Note: the PDK is modified. The flow below ran on IHP SG13G2 with a modified .lib file, in which the cells' delays, pin capacitances and power were randomly rescaled. The results are therefore not those of the original IHP SG13G2. The other PDK files (.lef, .gds, wire RC) are unchanged.

File: config.mk
export PLATFORM = ihp-sg13g2
export DESIGN_NAME = rdc_watermark
export DESIGN_NICKNAME = d
export VERILOG_FILES = /design/src/rtl/rdc_watermark.sv
export SDC_FILE = /design/constraint.sdc
export NUM_CORES = 1
export LEC_CHECK = 0
export BUFFER_PORTS_ARGS = -buffer_cell sg13g2_buf_1
export CAP_MARGIN = 20
export CORE_ASPECT_RATIO = 1.5
export CORE_MARGIN = 20
export CORE_UTILIZATION = 45
export CTS_CLUSTER_DIAMETER = 120
export DETAILED_ROUTE_END_ITERATION = 8
export GPL_TIMING_DRIVEN = 1
export LIB_FILES = /design/modified/sg13g2_stdcell_typ_1p20V_25C.lib
export PLACE_DENSITY = 0.66
export SETUP_SLACK_MARGIN = 0.3
export SKIP_LAST_GASP = 1
export SYNTH_ARGS = -nofsm -noshare
export SYNTH_HDL_FRONTEND = slang
export SYNTH_SLANG_ARGS = --single-unit
File: constraint.sdc
create_clock -name clk_i -period 1.4 [get_ports clk_i]
set_input_delay 0.28 -clock clk_i [delete_from_list [all_inputs] [get_ports clk_i]]
set_output_delay 0.28 -clock clk_i [all_outputs]
set_load 0.05 [all_outputs]
File: src/rtl/rdc_watermark.sv
// rdc_watermark: per-channel request duration counter with saturating counts,
// sticky/level violation flags, software clear and high-watermark readout.
// Ports:
//   clk_i, rstn_i (async active-low), enable_i, clear_i (sync pulse)
//   events_i[k]                 : monitored event of channel k
//   events_weights_i[k*W +: W]  : weight of channel k, 0 disables it
//   interruption_rdc_o          : OR of all channel flags
//   interruption_vector_rdc_o   : registered per-channel violation flags
//   watermark_o[k*W +: W]       : longest registered count of channel k
module rdc_watermark #(
  parameter int N_CORES       = 2,
  parameter int CORE_EVENTS   = 4,
  parameter int WEIGHTS_WIDTH = 8,
  parameter bit STICKY        = 1'b1
) (
  input  logic                                       clk_i,
  input  logic                                       rstn_i,
  input  logic                                       enable_i,
  input  logic                                       clear_i,
  input  logic [N_CORES*CORE_EVENTS-1:0]             events_i,
  input  logic [N_CORES*CORE_EVENTS*WEIGHTS_WIDTH-1:0] events_weights_i,
  output logic                                       interruption_rdc_o,
  output logic [N_CORES*CORE_EVENTS-1:0]             interruption_vector_rdc_o,
  output logic [N_CORES*CORE_EVENTS*WEIGHTS_WIDTH-1:0] watermark_o
);

  localparam int N = N_CORES * CORE_EVENTS;
  localparam int W = WEIGHTS_WIDTH;
  localparam logic [W-1:0] CNT_MAX = '1;

  logic [N-1:0] r_flag;

  for (genvar g = 0; g < N; g++) begin : g_ch
    logic [W-1:0] w_weight;
    logic         w_active;
    logic         w_viol;
    logic [W-1:0] r_cnt;
    logic [W-1:0] r_wm;

    assign w_weight = events_weights_i[g*W +: W];
    assign w_active = enable_i && (w_weight != '0);
    // Compares the registered count, so the flag trails cnt by one edge.
    assign w_viol   = w_active && (r_cnt > w_weight);

    always_ff @(posedge clk_i or negedge rstn_i) begin
      if (!rstn_i) begin
        r_cnt <= '0;
      end else if (!w_active || !events_i[g]) begin
        r_cnt <= '0;
      end else if (r_cnt != CNT_MAX) begin
        r_cnt <= r_cnt + 1'b1;
      end
    end

    // Counters idle at zero when disabled, so max() holds the old value.
    always_ff @(posedge clk_i or negedge rstn_i) begin
      if (!rstn_i) begin
        r_wm <= '0;
      end else if (clear_i) begin
        r_wm <= '0;
      end else if (r_cnt > r_wm) begin
        r_wm <= r_cnt;
      end
    end

    always_ff @(posedge clk_i or negedge rstn_i) begin
      if (!rstn_i) begin
        r_flag[g] <= 1'b0;
      end else if (clear_i) begin
        r_flag[g] <= 1'b0;
      end else if (STICKY) begin
        r_flag[g] <= r_flag[g] | w_viol;
      end else begin
        // w_viol already includes enable_i, forcing 0 while disabled.
        r_flag[g] <= w_viol;
      end
    end

    assign watermark_o[g*W +: W] = r_wm;
  end

  assign interruption_vector_rdc_o = r_flag;
  assign interruption_rdc_o        = |r_flag;

endmodule

File: ihp-sg13g2_excerpts/config.mk
# Some lines of ihp-sg13g2/config.mk
# The design's config.mk overrides what is set with ?=.
export DONT_USE_CELLS += \
sg13g2_lgcp_1 \
sg13g2_sighold \
sg13g2_slgcp_1 \
sg13g2_dfrbp_2
export IO_PLACER_V ?= Metal2
export IO_PLACER_H ?= Metal3
export MIN_ROUTING_LAYER    ?= Metal2
export MAX_ROUTING_LAYER    ?= Metal5
File: ihp-sg13g2_excerpts/tech.lef
# Some lines of ihp-sg13g2/lef/sg13g2_tech.lef
LAYER Metal2
  TYPE ROUTING ;
  DIRECTION VERTICAL ;
  PITCH 0.48 ;
  WIDTH 0.20 ;
END Metal2
LAYER Metal3
  TYPE ROUTING ;
  DIRECTION HORIZONTAL ;
  PITCH 0.42 ;
  WIDTH 0.20 ;
END Metal3
LAYER Metal4
  TYPE ROUTING ;
  DIRECTION VERTICAL ;
  PITCH 0.48 ;
  WIDTH 0.20 ;
END Metal4
LAYER Metal5
  TYPE ROUTING ;
  DIRECTION HORIZONTAL ;
  PITCH 0.42 ;
  WIDTH 0.20 ;
END Metal5
# Some lines of ihp-sg13g2/lef/sg13g2_stdcell.lef
SITE CoreSite
  CLASS CORE ;
  SIZE 0.48 BY 3.78 ;
END CoreSite
File: ihp-sg13g2_excerpts/setRC.tcl
# Some lines of ihp-sg13g2/setRC.tcl
# kohm/um and pF/um, for estimates until the routed wires are extracted.
set_layer_rc -layer Metal2 -resistance 2.53519E-03 -capacitance 1.69121E-04
set_layer_rc -layer Metal3 -resistance 1.54329E-03 -capacitance 1.82832E-04
set_layer_rc -layer Metal4 -resistance 6.31424E-04 -capacitance 1.66454E-04
set_layer_rc -layer Metal5 -resistance 6.84051E-04 -capacitance 8.57431E-05
set_wire_rc -signal -resistance 2.07259E-03 -capacitance 1.73072E-04
set_wire_rc -clock -resistance 2.48603E-03 -capacitance 1.44812E-04
File: ihp-sg13g2_excerpts/modified/cells.lib
/* modified .lib (not the original values) */
/* An excerpt, not the whole library; the values are the modified ones that the flow read. It holds,
   for a selection of cell families, the type with the most instances after synthesis of the first
   run. Some cells of the worst setup path after synthesis of the first run are included. Some of
   that path's arcs have their delay table, with only the index points near the path's slews and
   loads. Of an arc's conditions, only those that set its delay on the path are kept. The other
   tables are samples, cut to their first index points. Other cells, attributes and tables are
   omitted. */
/* /design/modified/sg13g2_stdcell_typ_1p20V_25C.lib (modified) */
library (sg13g2_stdcell_typ_1p20V_25C) {
  delay_model : table_lookup;
  capacitive_load_unit (1,pf);
  leakage_power_unit : "1pW";
  time_unit : "1ns";
  voltage_unit : "1V";
  nom_voltage : 1.2;
  power_lut_template (POWER_7x7ds1) {
    variable_1 : input_transition_time;
    variable_2 : total_output_net_capacitance;
  }
  lu_table_template (TIMING_DELAY_7x7ds1) {
    variable_1 : input_net_transition;
    variable_2 : total_output_net_capacitance;
  }
  power_lut_template (passive_POWER_7x1ds1) {
    variable_1 : input_transition_time;
  }
  cell (sg13g2_a21oi_1) {
    area : 9.072;
    cell_leakage_power : 119.056;
    pin (Y) {
      direction : "output";
      function : "!((A1*A2)+B1)";
      internal_power () {
        related_pin : "B1";
        rise_power (POWER_7x7ds1) {
          index_1 ("0.0186, 0.0966, 0.174");
          index_2 ("0.001, 0.0234, 0.039");
          values ( \
            "0.0034615, 0.00415215, 0.00408844", \
            "0.00336975, 0.00376802, 0.00384215", \
            "0.00360745, 0.00364986, 0.0037417" \
          );
        }
      }
    }
    pin (A1) {
      direction : "input";
      capacitance : 0.00283308;
    }
    pin (A2) {
      direction : "input";
      capacitance : 0.00286652;
    }
    pin (B1) {
      direction : "input";
      capacitance : 0.00270559;
    }
  }
  cell (sg13g2_a221oi_1) {
    area : 14.5152;
    pin (Y) {
      direction : "output";
      function : "!((A1*A2)+(B1*B2)+C1)";
      timing () {
        related_pin : "A2";
        timing_sense : negative_unate;
        timing_type : combinational;
        when : "(A1 * B1 * !B2 * !C1)";
        cell_rise (TIMING_DELAY_7x7ds1) {
          index_1 ("0.0186, 0.0966, 0.174");
          index_2 ("0.001, 0.0234");
          values ( \
            "0.111504, 0.299182", \
            "0.139955, 0.328815", \
            "0.159283, 0.350829" \
          );
        }
      }
    }
    pin (A1) {
      direction : "input";
      capacitance : 0.00278856;
    }
    pin (A2) {
      direction : "input";
      capacitance : 0.00282232;
    }
    pin (B1) {
      direction : "input";
      capacitance : 0.00274906;
    }
    pin (B2) {
      direction : "input";
      capacitance : 0.00283935;
    }
    pin (C1) {
      direction : "input";
      capacitance : 0.00268455;
    }
  }
  cell (sg13g2_and4_1) {
    area : 14.5152;
    cell_leakage_power : 284.07;
    pin (X) {
      direction : "output";
      function : "(A*B*C*D)";
      timing () {
        related_pin : "A";
        timing_sense : positive_unate;
        timing_type : combinational;
        cell_rise (TIMING_DELAY_7x7ds1) {
          index_1 ("0.0186, 0.0966");
          index_2 ("0.001, 0.0234");
          values ( \
            "0.0978534, 0.169119", \
            "0.12372, 0.195575" \
          );
        }
      }
    }
    pin (A) {
      direction : "input";
      capacitance : 0.00232237;
    }
    pin (B) {
      direction : "input";
      capacitance : 0.00244587;
    }
    pin (C) {
      direction : "input";
      capacitance : 0.00244137;
    }
    pin (D) {
      direction : "input";
      capacitance : 0.00244917;
    }
  }
  cell (sg13g2_buf_1) {
    area : 7.2576;
    cell_leakage_power : 123.555;
    pin (X) {
      direction : "output";
      function : "A";
    }
    pin (A) {
      direction : "input";
      capacitance : 0.002535;
    }
  }
  cell (sg13g2_buf_4) {
    area : 14.5152;
    pin (X) {
      direction : "output";
      function : "A";
      timing () {
        related_pin : "A";
        timing_sense : positive_unate;
        timing_type : combinational;
        cell_rise (TIMING_DELAY_7x7ds1) {
          index_1 ("0.0186, 0.0966, 0.174");
          index_2 ("0.001, 0.0936, 0.156");
          values ( \
            "0.0524384, 0.108389, 0.140966", \
            "0.0832959, 0.140122, 0.172529", \
            "0.105131, 0.163787, 0.196069" \
          );
        }
      }
    }
    pin (A) {
      direction : "input";
      capacitance : 0.00414641;
    }
  }
  cell (sg13g2_buf_8) {
    area : 23.5872;
    pin (X) {
      direction : "output";
      function : "A";
      timing () {
        related_pin : "A";
        timing_sense : positive_unate;
        timing_type : combinational;
        cell_rise (TIMING_DELAY_7x7ds1) {
          index_1 ("0.0186, 0.0966");
          index_2 ("0.001, 0.1872, 0.312");
          values ( \
            "0.0413441, 0.0952461, 0.127708", \
            "0.0693221, 0.124094, 0.156446" \
          );
        }
      }
    }
    pin (A) {
      direction : "input";
      capacitance : 0.00959367;
    }
  }
  cell (sg13g2_dfrbpq_1) {
    area : 48.9888;
    cell_leakage_power : 801.51;
    pin (Q) {
      direction : "output";
      function : "IQ";
      timing () {
        related_pin : "CLK";
        timing_sense : non_unate;
        timing_type : rising_edge;
        cell_rise (TIMING_DELAY_7x7ds1) {
          index_1 ("0.0186, 0.0966");
          index_2 ("0.039, 0.0648");
          values ( \
            "0.198654, 0.252556", \
            "0.227351, 0.280984" \
          );
        }
      }
    }
    pin (CLK) {
      direction : "input";
      capacitance : 0.00365598;
      internal_power () {
        rise_power (passive_POWER_7x1ds1) {
          index_1 ("0.0186, 0.0966");
          values ( \
            "0.0148027, 0.0142851" \
          );
        }
      }
    }
    pin (D) {
      direction : "input";
      capacitance : 0.0018739;
    }
    pin (RESET_B) {
      direction : "input";
      capacitance : 0.00671439;
    }
    ff (IQ,IQN) {
      clear : "RESET_B'";
      clocked_on : "CLK";
      next_state : "D";
    }
  }
  cell (sg13g2_inv_1) {
    area : 5.4432;
    cell_leakage_power : 84.4243;
    pin (Y) {
      direction : "output";
      function : "!(A)";
      timing () {
        related_pin : "A";
        timing_sense : negative_unate;
        timing_type : combinational;
        cell_fall (TIMING_DELAY_7x7ds1) {
          index_1 ("0.174, 0.3294");
          index_2 ("0.001, 0.0234");
          values ( \
            "0.0544393, 0.164047", \
            "0.0690855, 0.219067" \
          );
        }
      }
    }
    pin (A) {
      direction : "input";
      capacitance : 0.0031542;
    }
  }
  cell (sg13g2_mux2_1) {
    area : 18.144;
    cell_leakage_power : 238.949;
    pin (X) {
      direction : "output";
      function : "(!S*A0)+(S*A1)";
      timing () {
        related_pin : "A0";
        timing_sense : positive_unate;
        timing_type : combinational;
        cell_rise (TIMING_DELAY_7x7ds1) {
          index_1 ("0.0186, 0.0966, 0.174");
          index_2 ("0.001, 0.0234");
          values ( \
            "0.0723191, 0.136964", \
            "0.104828, 0.169777", \
            "0.12695, 0.192716" \
          );
        }
      }
    }
    pin (A0) {
      direction : "input";
      capacitance : 0.00328105;
    }
    pin (A1) {
      direction : "input";
      capacitance : 0.00340384;
    }
    pin (S) {
      direction : "input";
      capacitance : 0.00595937;
    }
  }
  cell (sg13g2_nand2_1) {
    area : 7.2576;
    pin (Y) {
      direction : "output";
      function : "!(A*B)";
      timing () {
        related_pin : "B";
        timing_sense : negative_unate;
        timing_type : combinational;
        cell_fall (TIMING_DELAY_7x7ds1) {
          index_1 ("0.0966, 0.174");
          index_2 ("0.001, 0.0234");
          values ( \
            "0.0393983, 0.10894", \
            "0.048821, 0.129597" \
          );
        }
      }
    }
    pin (A) {
      direction : "input";
      capacitance : 0.00343426;
    }
    pin (B) {
      direction : "input";
      capacitance : 0.00354396;
    }
  }
  cell (sg13g2_nand2b_1) {
    area : 9.072;
    cell_leakage_power : 186.496;
    pin (Y) {
      direction : "output";
      function : "!(!A_N*B)";
    }
    pin (A_N) {
      direction : "input";
      capacitance : 0.00266819;
    }
    pin (B) {
      direction : "input";
      capacitance : 0.00360019;
    }
  }
  cell (sg13g2_nor2_1) {
    area : 7.2576;
    cell_leakage_power : 114.434;
    pin (Y) {
      direction : "output";
      function : "!(A+B)";
      timing () {
        related_pin : "A";
        timing_sense : negative_unate;
        timing_type : combinational;
        cell_rise (TIMING_DELAY_7x7ds1) {
          index_1 ("0.0186, 0.0966, 0.174");
          index_2 ("0.001, 0.0234, 0.039");
          values ( \
            "0.0281051, 0.115854, 0.176006", \
            "0.0439591, 0.136707, 0.197061", \
            "0.0525736, 0.154901, 0.216025" \
          );
        }
      }
      internal_power () {
        related_pin : "B";
        rise_power (POWER_7x7ds1) {
          index_1 ("0.0186, 0.0966");
          index_2 ("0.001, 0.0234, 0.039");
          values ( \
            "0.00279114, 0.00331319, 0.00331633", \
            "0.0026869, 0.0029967, 0.00304108" \
          );
        }
      }
    }
    pin (A) {
      direction : "input";
      capacitance : 0.00331434;
    }
    pin (B) {
      direction : "input";
      capacitance : 0.00318178;
    }
  }
  cell (sg13g2_o21ai_1) {
    area : 9.072;
    cell_leakage_power : 219.087;
    pin (Y) {
      direction : "output";
      function : "!((A1+A2)*B1)";
      timing () {
        related_pin : "A2";
        timing_sense : negative_unate;
        timing_type : combinational;
        cell_fall (TIMING_DELAY_7x7ds1) {
          index_1 ("0.0186, 0.0966");
          index_2 ("0.001, 0.0234");
          values ( \
            "0.0377495, 0.128326", \
            "0.060063, 0.161991" \
          );
        }
      }
    }
    pin (A1) {
      direction : "input";
      capacitance : 0.00384357;
    }
    pin (A2) {
      direction : "input";
      capacitance : 0.00380828;
    }
    pin (B1) {
      direction : "input";
      capacitance : 0.00365898;
    }
  }
  cell (sg13g2_or4_1) {
    area : 14.5152;
    cell_leakage_power : 162.583;
    pin (X) {
      direction : "output";
      function : "(A+B+C+D)";
      timing () {
        related_pin : "A";
        timing_sense : positive_unate;
        timing_type : combinational;
        cell_rise (TIMING_DELAY_7x7ds1) {
          index_1 ("0.0186, 0.0966, 0.174");
          index_2 ("0.001, 0.0234, 0.039");
          values ( \
            "0.0695765, 0.141307, 0.186817", \
            "0.113949, 0.185522, 0.231048", \
            "0.144611, 0.217456, 0.262816" \
          );
        }
      }
    }
    pin (A) {
      direction : "input";
      capacitance : 0.00256197;
    }
    pin (B) {
      direction : "input";
      capacitance : 0.00247218;
    }
    pin (C) {
      direction : "input";
      capacitance : 0.00243975;
    }
    pin (D) {
      direction : "input";
      capacitance : 0.00235847;
    }
  }
  cell (sg13g2_xnor2_1) {
    area : 14.5152;
    cell_leakage_power : 286.307;
    pin (Y) {
      direction : "output";
      function : "!(A^B)";
      timing () {
        related_pin : "A";
        timing_sense : non_unate;
        timing_type : combinational;
        cell_rise (TIMING_DELAY_7x7ds1) {
          index_1 ("0.0186, 0.0966");
          index_2 ("0.001, 0.0234, 0.039");
          values ( \
            "0.0495005, 0.169638, 0.251476", \
            "0.0745634, 0.198911, 0.28108" \
          );
        }
      }
    }
    pin (A) {
      direction : "input";
      capacitance : 0.00562179;
    }
    pin (B) {
      direction : "input";
      capacitance : 0.00508831;
    }
  }
}
Results with the modified .lib:
-- Use of the excerpt's cells after synthesis of the first run
- cells by type (cell ; count ; area (µm²)):
    dfrbpq_1 ; 136 ; 6662.5
    nor2_1 ; 117 ; 849.1
    a21oi_1 ; 92 ; 834.6
    nand2b_1 ; 78 ; 707.6
    inv_1 ; 73 ; 397.4
    o21ai_1 ; 69 ; 626.0
    nand2_1 ; 61 ; 442.7
    xnor2_1 ; 51 ; 740.3
    mux2_1 ; 34 ; 616.9
    a221oi_1 ; 30 ; 435.5
    buf_1 ; 30 ; 217.7
    buf_4 ; 18 ; 261.3
    buf_8 ; 16 ; 377.4
    and4_1 ; 9 ; 130.6
    or4_1 ; 4 ; 58.1
    types not in the excerpt (17) ; 361 ; 3849.8
    total ; 1179 ; 17207.4

-- Worst setup path after synthesis of the first run, arc by arc
OpenSTA, ideal clock, no wires.
- kind: register -> register
- clock arrival at the launching flip-flop: 0.0000 ns
- arcs (cell ; pins ; transitions ; slew at the input (ns) ; output load (pF) ; cell delay (ns) ; output arrival (ns)):
    dfrbpq_1 ; CLK -> Q ; rise -> rise ; 0.0000 ; 0.0622 ; 0.2403 ; 0.2403
    inv_1 ; A -> Y ; rise -> fall ; 0.1939 ; 0.0090 ; 0.0972 ; 0.3375
    a221oi_1 ; A2 -> Y ; fall -> rise ; 0.0702 ; 0.0037 ; 0.1529 ; 0.4904
    nand2_1 ; B -> Y ; rise -> fall ; 0.1097 ; 0.0028 ; 0.0467 ; 0.5371
    a221oi_1 ; A2 -> Y ; fall -> rise ; 0.0257 ; 0.0043 ; 0.1419 ; 0.6790
    buf_4 ; A -> X ; rise -> rise ; 0.1176 ; 0.0258 ; 0.1046 ; 0.7836
    buf_8 ; A -> X ; rise -> rise ; 0.0344 ; 0.0308 ; 0.0557 ; 0.8393
    o21ai_1 ; A2 -> Y ; rise -> fall ; 0.0218 ; 0.0028 ; 0.0461 ; 0.8854
    a21oi_1 ; A2 -> Y ; fall -> rise ; 0.0591 ; 0.0019 ; 0.0702 ; 0.9556
- arrival time: 0.9556 ns
- required time: 1.3064 ns
- setup slack: 0.3508 ns

Results with the modified .lib:
==> flow_summary_export.csv, run 1 <==
group,metric,value,unit
timing,timing.final.crit_share,0.7480,
detailed_routing,wirelength,35820,µm
detailed_routing,drt_iter0_drc,459,
synthesis,netlist.area_leader.share,0.3872,
floorplanning,core,37350,µm²
layout,drive_gt1_frac,0.07009,
floorplanning,pin_count,149,
cts,insertion_delay,0.28,ns
detailed_routing,drc,0,
detailed_routing,ant_nets,0,
run,maxCapViolCount,0,
floorplanning,fp.dieH,279.5,µm
grt,grt_pass1_wl,55810,µm
synthesis,syn_inst,1179,
setup_path,critPathRequiredTime,1.58,ns
grt,grt_pass1_vias,8531,
timing,relSlewSlack,0.9053,
timing,skew,0.01165,ns
floorplanning,fp.dieArea,55810,µm²
setup_path,cpPeakStageDelay,0.19,ns
synthesis,synth_fp_nets,1255,
cts,clk_pin_slew_worst_paths,0.02,ns
power_and_ir_drop,ir_drop,11.72,mV
synthesis,ys_top_cells_by_area,"dfrbpq_1 (39%), nor2b_1 (5.2%), nor2_1 (4.9%)",
setup_path,critPathSlowestCell,"dfrbpq_1",
timing,setup_viol,0,
grt,grt_max_degree,17,
grt,grt_overflow,0,
status,status,"complete, but fails checks",
setup_path,startpoint_type,"flip-flop",
setup_path,worst-path-buf-inv,2,
timing,slew_violations,0,
cts,cts_made_buffers,49,
setup_path,crit_top_cell,"mux2_1",
layout,finish.net_count,1454,
cts,clock_path_buffers,3,
synthesis,synth_area,17210,µm²
place,dp_hpwl,28300,µm
detailed_routing,firstDrtPassIters,4,
synthesis,synth_seq_area_share,0.3872,
status,violations,"max-fanout violations",
floorplanning,initial_core_util,0.4607,
cts,cts-root-buf,"buf_8",
layout,area_growth_syn_to_layout,13.61,%
timing,setup_tns,0,ns
floorplanning,die_w,199.7,µm
setup_path,worstPathCellList,"inv_1 > a221oi_1 > mux2_1 > a21oi_1 > buf_4 > mux2_1",
grt,grt_use_total,0.08519,
setup_path,arrival,1.23,ns
setup_path,reg2reg_depth,6,
layout,multi_input_area,9052,µm²
setup_path,crit_cells,6,
layout,post-route-util,0.5235,
cts,cts_tree,"built",
setup_path,crit_family,"multiplexers",
synthesis,yosysWarningCount,1,
timing,fin_hold_ws,0.1411,ns
timing,tightest_slew,0.2374,ns
synthesis,synth_seq_cells,136,
timing,rsz0062_at_grt,"no",
synthesis,syn_avg_cell_area,14.60,µm²
setup_path,path_max_fanout,8,
detailed_routing,vias,8573,
cts,cts.sinks,136,
timing,max_freq,954.9,MHz
setup_path,crit_type,"reg2reg",
layout,diodes,0,
detailed_routing,vias_per_cell,6.194,
power_and_ir_drop,cellLeakagePower,1397,nW
synthesis,yosysTopAreaCell,"dfrbpq_1",
grt,antenna_found_initial,0,
hold_path,hp-class,"in2reg",
power_and_ir_drop,p_per_area,677.7,nW/µm²
synthesis,ys_types,32,
floorplanning,tap_cells,0,
setup_path,reg2reg_setup_slack,0.35,ns
floorplanning,fp-row-count,62,
place,finalWeightedCongestion,0.5250,
detailed_routing,wire_per_inst,25.88,µm
layout,seq_area,6670,µm²
cts,htree_levels,5,
setup_path,worst_setup_path_end_kind,"flip-flop",
layout,n_fill_cell,2168,
timing,period_minus_slack,1.047,ns
place,port_buffers,148,
timing,drv_fanout,1,
timing,hold_viol,0,
hold_path,hold_depth,2,
==> repair_timing <==
item	CTS	global route
endpoints found under the hold margin	0	0
pin swaps	0	6
endpoints found under the setup margin	9	34
hold buffers	0	0
setup buffers	0	9
resized for setup	2	15
==> where the power goes <==
group	switching [W]	total (W)	internal (W)
registers	0.0000361	0.00716	0.00713
clock network	0.00163	0.00532	0.00369
logic	0.000406	0.000767	0.000360
total	0.00207	0.0132	0.0112
==> cell families after synthesis <==
family	Yosys count	synth area share
mux	34	0.03585
compound gates	212	0.1249
simple gates	534	0.2788
buf+inv	162	0.08804
xor+xnor	101	0.08520
flops	136	0.3872
==> routing by layer <==
metal,share of wire,vias up,global-route usage,routed length (µm)
Metal2,0.57,3907,0.2294,20370
Metal1,-,4529,-,-
Metal3,0.40,137,0.1227,14490
Metal4,0.027,0,0.0002384,952
Metal5,0,-,0,0
==> cell usage after synthesis, drive strengths merged <==
cell type and n:
a21o 10, a21oi 94, a221oi 30, a22oi 9, and2 6, and3 8
and4 9, buf 86, dfrbpq 136, inv 76, mux2 34, nand2 61
nand2b 78, nand3 39, nand3b 19, nand4 17, nor2 117, nor2b 99
nor3 33, nor4 42, o21ai 69, or2 2, or4 4, xnor2 51
xor2 50
==> final timing paths <==
path | startpoint | to
worst max register to register | g_ch[4].r_cnt[5] | g_ch[4].r_wm[4]
min in group asynchronous | rstn_i | g_ch[1].r_cnt[3]
worst min register to register | interruption_vector_rdc_o[5] | interruption_vector_rdc_o[5]
worst min-delay path | events_i[1] | g_ch[1].r_cnt[5]
max in group asynchronous | rstn_i | g_ch[1].r_cnt[2]
worst max-delay path | g_ch[4].r_cnt[5] | g_ch[4].r_wm[4]
==> final cells by class <==
class,count,share of cell area
inverters,76,0.02181
repair buffers,234,0.09114
multi-input cells,881,0.4630
flip-flops and latches,136,0.3412
clock buffers,57,0.08288
==> per-stage QoR <==
stage | setup slack [ns] | total power [W] | std cells | area [µm²]
3_3_place_gp | 0.3040 | 0.007953 | 1318 | 17800
6_report | 0.3528 | 0.01325 | 1384 | 19550
3_5_place_dp | 0.2615 | 0.007960 | 1318 | 17800
4_1_cts | 0.2855 | 0.01330 | 1375 | 19440
5_1_grt | 0.3006 | 0.01356 | 1384 | 19550
2_1_floorplan | 0.3508 | 0.007729 | 1179 | 17210
==> cell usage in the layout (no fill, tap or decap), types with 39 or more instances in the layout <==
cell and count:
nor2_1 117, nand2_1 61, inv_1 71, buf_1 208, dfrbpq_1 132, nor2b_1 99, xor2_1 50, nand2b_1 78
nor4_1 40, a21oi_1 92, xnor2_1 51, o21ai_1 69, nand3_1 39
==> registers in the layout, indices dropped and copies added (netlist names) <==
signal,cells
g_ch.r_cnt,64
interruption_vector_rdc_o,8
g_ch.r_wm,64
Note: power is estimated with default switching activity, not from simulation.
==> inputs of run 2 (changes only) <==
--- a/config.mk
+++ b/config.mk
@@ -14,7 +14,7 @@
 export DETAILED_ROUTE_END_ITERATION = 8
 export GPL_TIMING_DRIVEN = 1
 export LIB_FILES = /design/modified/sg13g2_stdcell_typ_1p20V_25C.lib
-export PLACE_DENSITY = 0.66
+export PLACE_DENSITY = 0.68
 export SETUP_SLACK_MARGIN = 0.3
 export SKIP_LAST_GASP = 1
 export SYNTH_ARGS = -nofsm -noshare
==> constraint.sdc (replaced) <==
create_clock -name clk_i -period 0.9 [get_ports clk_i]
set_input_delay 0.18 -clock clk_i [delete_from_list [all_inputs] [get_ports clk_i]]
set_output_delay 0.18 -clock clk_i [all_outputs]
set_load 0.05 [all_outputs]
Results with the modified .lib:
==> run 2 against run 1 <==
Against the previous run:
- the run ends with max-fanout violations, negative setup slack unresolved
- worst hold slack got worse by 0.085 ns
- core utilization is 16 points higher
- global-route usage grew 1.2 points
- die area unchanged
- wire length rose by 20%
- setup slack got worse by 0.45 ns
- power up 60%
- count of clock-buffer cells in the layout rose by 5
- register-to-register slack worse by 0.45 ns
- final cell count grew 20%
- via count is 16% higher
- fmax rose by 5.4%
- highest routed layer is now Metal5
==> flow_summary_export.csv, run 2 (synthesized netlist as in run 1, its figures left out) <==
group,metric,value,unit
status,status,"complete, but fails checks",
status,violations,"max-fanout violations, negative setup slack",
floorplanning,pin_count,149,
detailed_routing,ant_nets,0,
grt,grt_use_total,0.09741,
setup_path,startpoint_type,"flip-flop",
power_and_ir_drop,p_per_area,829.9,nW/µm²
layout,finish.net_count,1729,
setup_path,path_max_fanout,5,
place,place_inst,1470,
setup_path,worst_setup_path_end_kind,"flip-flop",
grt,grt_max_degree,17,
place,port_buffers,148,
layout,n_fill_cell,1676,
place,finalWeightedCongestion,0.5302,
floorplanning,fp.dieArea,55810,µm²
timing,rsz0062_at_grt,"yes",
floorplanning,initial_core_util,0.4607,
floorplanning,fp-row-count,62,
setup_path,reg2reg_setup_slack,-0.09,ns
cts,clock_path_buffers,3,
setup_path,rr_endpoint,"g_ch[0].r_wm[2]",
grt,antenna_found_initial,0,
detailed_routing,wl_metal2,24800,µm
timing,finalWorstSetupSlack,-0.09339,ns
floorplanning,core,37350,µm²
grt,grt_pass1_wl,63320,µm
layout,post-route-util,0.6841,
grt,grt_overflow,0,
place,dp_hpwl,30960,µm
cts,insertion_delay,0.28,ns
detailed_routing,wire_per_inst,25.87,µm
cts,cts_tree,"built",
cts,cts_hold_buf,0,
run,maxCapViolCount,0,
setup_path,critPathRequiredTime,1.08,ns
timing,slew_violations,0,
floorplanning,tap_cells,0,
detailed_routing,wl_metal3,15740,µm
layout,area_growth_syn_to_layout,48.48,%
timing,period_minus_slack,0.9934,ns
timing,max_freq,1007,MHz
detailed_routing,vias_per_cell,5.999,
detailed_routing,drc,0,
setup_path,reg2reg_depth,8,
detailed_routing,vias,9983,
layout,seq_area,6887,µm²
setup_path,r2r-start,"g_ch[0].r_wm[5]",
detailed_routing,metal4_length,2478,µm
power_and_ir_drop,ir_drop,8.806,mV
timing,tightest_slew,0.2207,ns
detailed_routing,drt_iter0_drc,572,
detailed_routing,firstDrtPassIters,4,
power_and_ir_drop,cellLeakagePower,1191,nW
layout,multi_input_area,9589,µm²
timing,setup_viol,34,
cts,htree_levels,5,
hold_path,hold_depth,3,
layout,drive_gt1_frac,0.3365,
floorplanning,fp.dieH,279.5,µm
hold_path,hp-class,"in2reg",
cts,cts-root-buf,"buf_8",
layout,instances_no_fill,1664,
timing,timing.final.crit_share,1.104,
timing,relSlewSlack,0.9120,
cts,cts.sinks,136,
layout,layout_common_cells,"buf_1 (272), buf_8 (167), dfrbpq_2 (124)",
timing,hold_viol,0,
layout,final_common_cell,"buf_1",
setup_path,crit_type,"reg2reg",
floorplanning,die_w,199.7,µm
hold_path,hold_start,"events_i[6]",
grt,grt_pass1_vias,9374,
timing,skew,0.007210,ns
place,dp_worst_setup_slack,-0.07243,ns
setup_path,arrival,1.17,ns
timing,drv_fanout,1,
place,dpl_cell_area,19500,µm²
layout,design_area,25550,µm²
layout,diodes,0,
cts,clk_pin_slew_worst_paths,0.02,ns
cts,cts_made_buffers,49,
detailed_routing,wirelength,43050,µm
hold_path,hold_path_end,"g_ch[6].r_cnt[0]",
-- run 2: critical path, stage by stage (launching register included) --
cell and delay [ns]:
dfrbpq_2 0.17, xnor2_1 0.10, nand4_1 0.15, nor3_2 0.07
a221oi_1 0.09, buf_4 0.09, buf_8 0.06, o21ai_1 0.08
a21oi_1 0.08
-- run 2: routing by layer --
layer   vias up  part of all wire  GRT usage
Metal2     4574              0.58     0.2735
Metal5        -           0.00067          0
Metal1     5088                 -          -
Metal3      317              0.37     0.1285
Metal4        4             0.058   0.004212
-- run 2: worst max path at each step --
| stage | start | endpoint | slack [ns] | cells after the start |
|---|---|---|---|---|
| 2_1_floorplan | g_ch[7].r_wm[3] | g_ch[7].r_wm[0] | -0.03 | 6 |
| 3_3_place_gp | enable_i | interruption_vector_rdc_o[3] | -0.04 | 7 |
| 3_5_place_dp | enable_i | interruption_vector_rdc_o[3] | -0.07 | 7 |
| 4_1_cts | interruption_vector_rdc_o[6] | interruption_rdc_o | -0.05 | 3 |
| 5_1_grt | g_ch[0].r_wm[4] | g_ch[0].r_wm[3] | -0.17 | 9 |
| 6_report | g_ch[0].r_wm[5] | g_ch[0].r_wm[2] | -0.09 | 8 |
-- run 2: what timing repair did --
item                                    in CTS  in global routing
gates cloned                                 0                  0
resized for setup                          333                241
setup buffers                               73                 59
pin swaps                                   84                 95
endpoints found under the setup margin     202                202
-- run 2: power by group --
part / switching (W) / internal, W
Sequential: 0.0000477 / 0.0111
Clock: 0.00261 / 0.00581
Combinational: 0.000754 / 0.000843
Total: 0.00341 / 0.0178
-- run 2: cell type report --
type                            instances  area share
Clock buffer                           62     0.06483
Inverter                               76     0.02017
Multi-Input combinational cell        881      0.3753
Sequential cell                       136      0.2696
Timing Repair Buffer                  509      0.2701
-- run 2: through the flow --
stage               hold WS [ns]  TNS [ns]  power [W]
floorplan                 0.2248   -0.6585    0.01210
global placement          0.2249   -0.3479    0.01253
detailed placement        0.2255   -0.9603    0.01255
CTS                      0.02761   -0.5730    0.02116
global route             0.03447    -4.294    0.02166
finish                   0.05618    -1.351    0.02120
==> inputs of run 3 (changes only) <==
--- a/config.mk
+++ b/config.mk
@@ -13,6 +13,7 @@
 export CTS_CLUSTER_DIAMETER = 120
 export DETAILED_ROUTE_END_ITERATION = 8
 export GPL_TIMING_DRIVEN = 1
+export HOLD_SLACK_MARGIN = 0.1
 export LIB_FILES = /design/modified/sg13g2_stdcell_typ_1p20V_25C.lib
 export PLACE_DENSITY = 0.68
 export SETUP_SLACK_MARGIN = 0.3
Results with the modified .lib:
==> run 3 against run 2 <==
Against the previous run:
- the flow still finishes with violations (max-fanout violations, negative setup slack)
- core utilization rose by 0.47 points
- flip-flop and latch count is the same
- power up 0.15%
- clock skew about the same
- via count is 1.0% higher
- non-clock buffer count up 10
- first-iteration DRC count grew 12%
- critical endpoint is now g_ch[1].r_wm[0]
- largest cell class unchanged
- largest power group unchanged
==> flow_summary_export.csv, run 3 (synthesized netlist as in run 1, its figures left out) <==
group,metric,value,unit
setup_path,worstSetupStartpoint,"g_ch[1].r_wm[4]",
layout,diodes,0,
grt,grt_overflow,0,
timing,rsz0062_at_grt,"yes",
grt,grt_max_degree,17,
hold_path,hp-class,"in2reg",
grt,grt_pass1_vias,9403,
place,finalWeightedCongestion,0.5302,
timing,setup_viol,35,
cts,htree_levels,5,
layout,seq_area,6887,µm²
layout,finish.net_count,1739,
detailed_routing,drt_iter0_drc,643,
setup_path,crit_end,"g_ch[1].r_wm[0]",
layout,post-route-util,0.6888,
setup_path,reg2reg_setup_slack,-0.12,ns
cts,cts-root-buf,"buf_8",
setup_path,arrival,1.20,ns
place,port_buffers,148,
power_and_ir_drop,ir_drop,8.816,mV
status,violations,"max-fanout violations, negative setup slack",
grt,antenna_found_initial,0,
floorplanning,die_w,199.7,µm
cts,cts.sinks,136,
timing,period_minus_slack,1.022,ns
setup_path,startpoint_type,"flip-flop",
setup_path,worst_setup_path_end_kind,"flip-flop",
detailed_routing,firstDrtPassIters,4,
layout,n_fill_cell,1646,
grt,grt_pass1_wl,63580,µm
cts,clk_pin_slew_worst_paths,0.02,ns
setup_path,crit_cells,7,
setup_path,path_max_fanout,8,
setup_path,worst-path-buf-inv,1,
detailed_routing,ant_nets,0,
floorplanning,tap_cells,0,
timing,fin_hold_ws,0.1822,ns
detailed_routing,wirelength,43660,µm
detailed_routing,vias_per_cell,6.024,
layout,final_common_cell,"buf_1",
layout,layout_common_cells,"buf_1 (273), buf_8 (168), dfrbpq_2 (124)",
power_and_ir_drop,p_per_area,825.4,nW/µm²
timing,hold_viol,0,
floorplanning,core,37350,µm²
setup_path,r2r-start,"g_ch[1].r_wm[4]",
run,maxCapViolCount,0,
timing,max_freq,978.4,MHz
floorplanning,pin_count,149,
cts,insertion_delay,0.28,ns
setup_path,critPathRequiredTime,1.08,ns
setup_path,critPathSlowestCell,"a221oi_1",
floorplanning,fp-row-count,62,
setup_path,crit_family,"compound AO/OA/AOI/OAI gates",
setup_path,reg2reg_depth,7,
setup_path,rr_endpoint,"g_ch[1].r_wm[0]",
status,status,"complete, but fails checks",
setup_path,worstPathCellList,"nand2b_1 > o21ai_1 > a21o_1 > a221oi_1 > buf_4 > o21ai_1 > a21oi_1",
timing,tightest_slew,0.2429,ns
place,dp_hpwl,30960,µm
timing,slew_violations,0,
cts,cts_tree,"built",
floorplanning,fp.dieArea,55810,µm²
detailed_routing,vias,10084,
detailed_routing,drc,0,
detailed_routing,wire_per_inst,26.08,µm
layout,drive_gt1_frac,0.3357,
setup_path,crit_type,"reg2reg",
power_and_ir_drop,cellLeakagePower,1188,nW
grt,grt_use_total,0.09774,
cts,cts_made_buffers,49,
layout,area_growth_syn_to_layout,49.50,%
floorplanning,initial_core_util,0.4607,
cts,clock_path_buffers,3,
timing,drv_fanout,1,
setup_path,crit_top_cell,"o21ai_1",
layout,multi_input_area,9602,µm²
floorplanning,fp.dieH,279.5,µm
timing,relSlewSlack,0.9031,
timing,skew,0.007299,ns
timing,finalWorstSetupSlack,-0.1221,ns
setup_path,cpPeakStageDelay,0.22,ns
timing,timing.final.crit_share,1.136,
-- run 3: changes by cell type in the layout (fill, tap and decap cells not counted), sizes merged --
cell / previous run / this run
buf: 571 / 572
dlygate4sd3: 0 / 9
-- run 3: worst min path at each step --
stage,depth (start not counted),endpoint,startpoint
2_1_floorplan,2,g_ch[3].r_cnt[7],g_ch[3].r_cnt[7]
3_3_place_gp,2,interruption_vector_rdc_o[5],interruption_vector_rdc_o[5]
3_5_place_dp,2,interruption_vector_rdc_o[5],interruption_vector_rdc_o[5]
4_1_cts,6,interruption_vector_rdc_o[4],events_weights_i[36]
5_1_grt,4,g_ch[6].r_wm[5],clear_i
6_report,4,interruption_vector_rdc_o[6],events_weights_i[54]
-- run 3: layer usage --
metal   wire [µm]  vias up  part of all wire  global-route usage
Metal2      25040     4611              0.57              0.2765
Metal5          2        -          0.000046                   0
Metal3      15880      360              0.36              0.1282
Metal4       2733        2             0.063            0.003179
Metal1          -     5111                 -                   -
-- run 3: report_power, final --
part	switching (W)	internal, W	total [W]
Sequential	0.0000477	0.0111	0.0112
Combinational	0.000763	0.000866	0.00163
Clock	0.00261	0.00581	0.00843
-- run 3: worst register-to-register path, stage by stage, from the launching register on --
cell and delay (ns):
dfrbpq_2 0.16, nand2b_1 0.07, o21ai_1 0.07, a21o_1 0.12, a221oi_1 0.22, buf_4 0.15
o21ai_1 0.07, a21oi_1 0.07
-- run 3: metrics by stage --
stage          instance area, µm²  power (W)  setup WS [ns]  cells  setup TNS (ns)
6_report                    25730    0.02124        -0.1221   1674          -1.694
5_1_grt                     25730    0.02170        -0.2077   1674          -4.595
4_1_cts                     23810    0.02119       -0.04907   1614         -0.5730
3_5_place_dp                19500    0.01255       -0.07243   1470         -0.9603
3_3_place_gp                19480    0.01253       -0.03646   1468         -0.3479
2_1_floorplan               17930    0.01210       -0.03373   1179         -0.6585
-- run 3: what timing repair did --
item                                    in CTS  in global routing
hold endpoints to repair                    51                  0
setup buffers                               73                 60
hold buffers                                 9                  0
endpoints found under the setup margin     202                202
resized for setup                          333                244
pin swaps                                   84                100
-- run 3: cell type report --
class	instances	share of cell area
multi-input combinational	881	0.3732
clock buffer	62	0.06439
sequential	136	0.2677
inverter	76	0.02003
timing repair buffer	519	0.2746
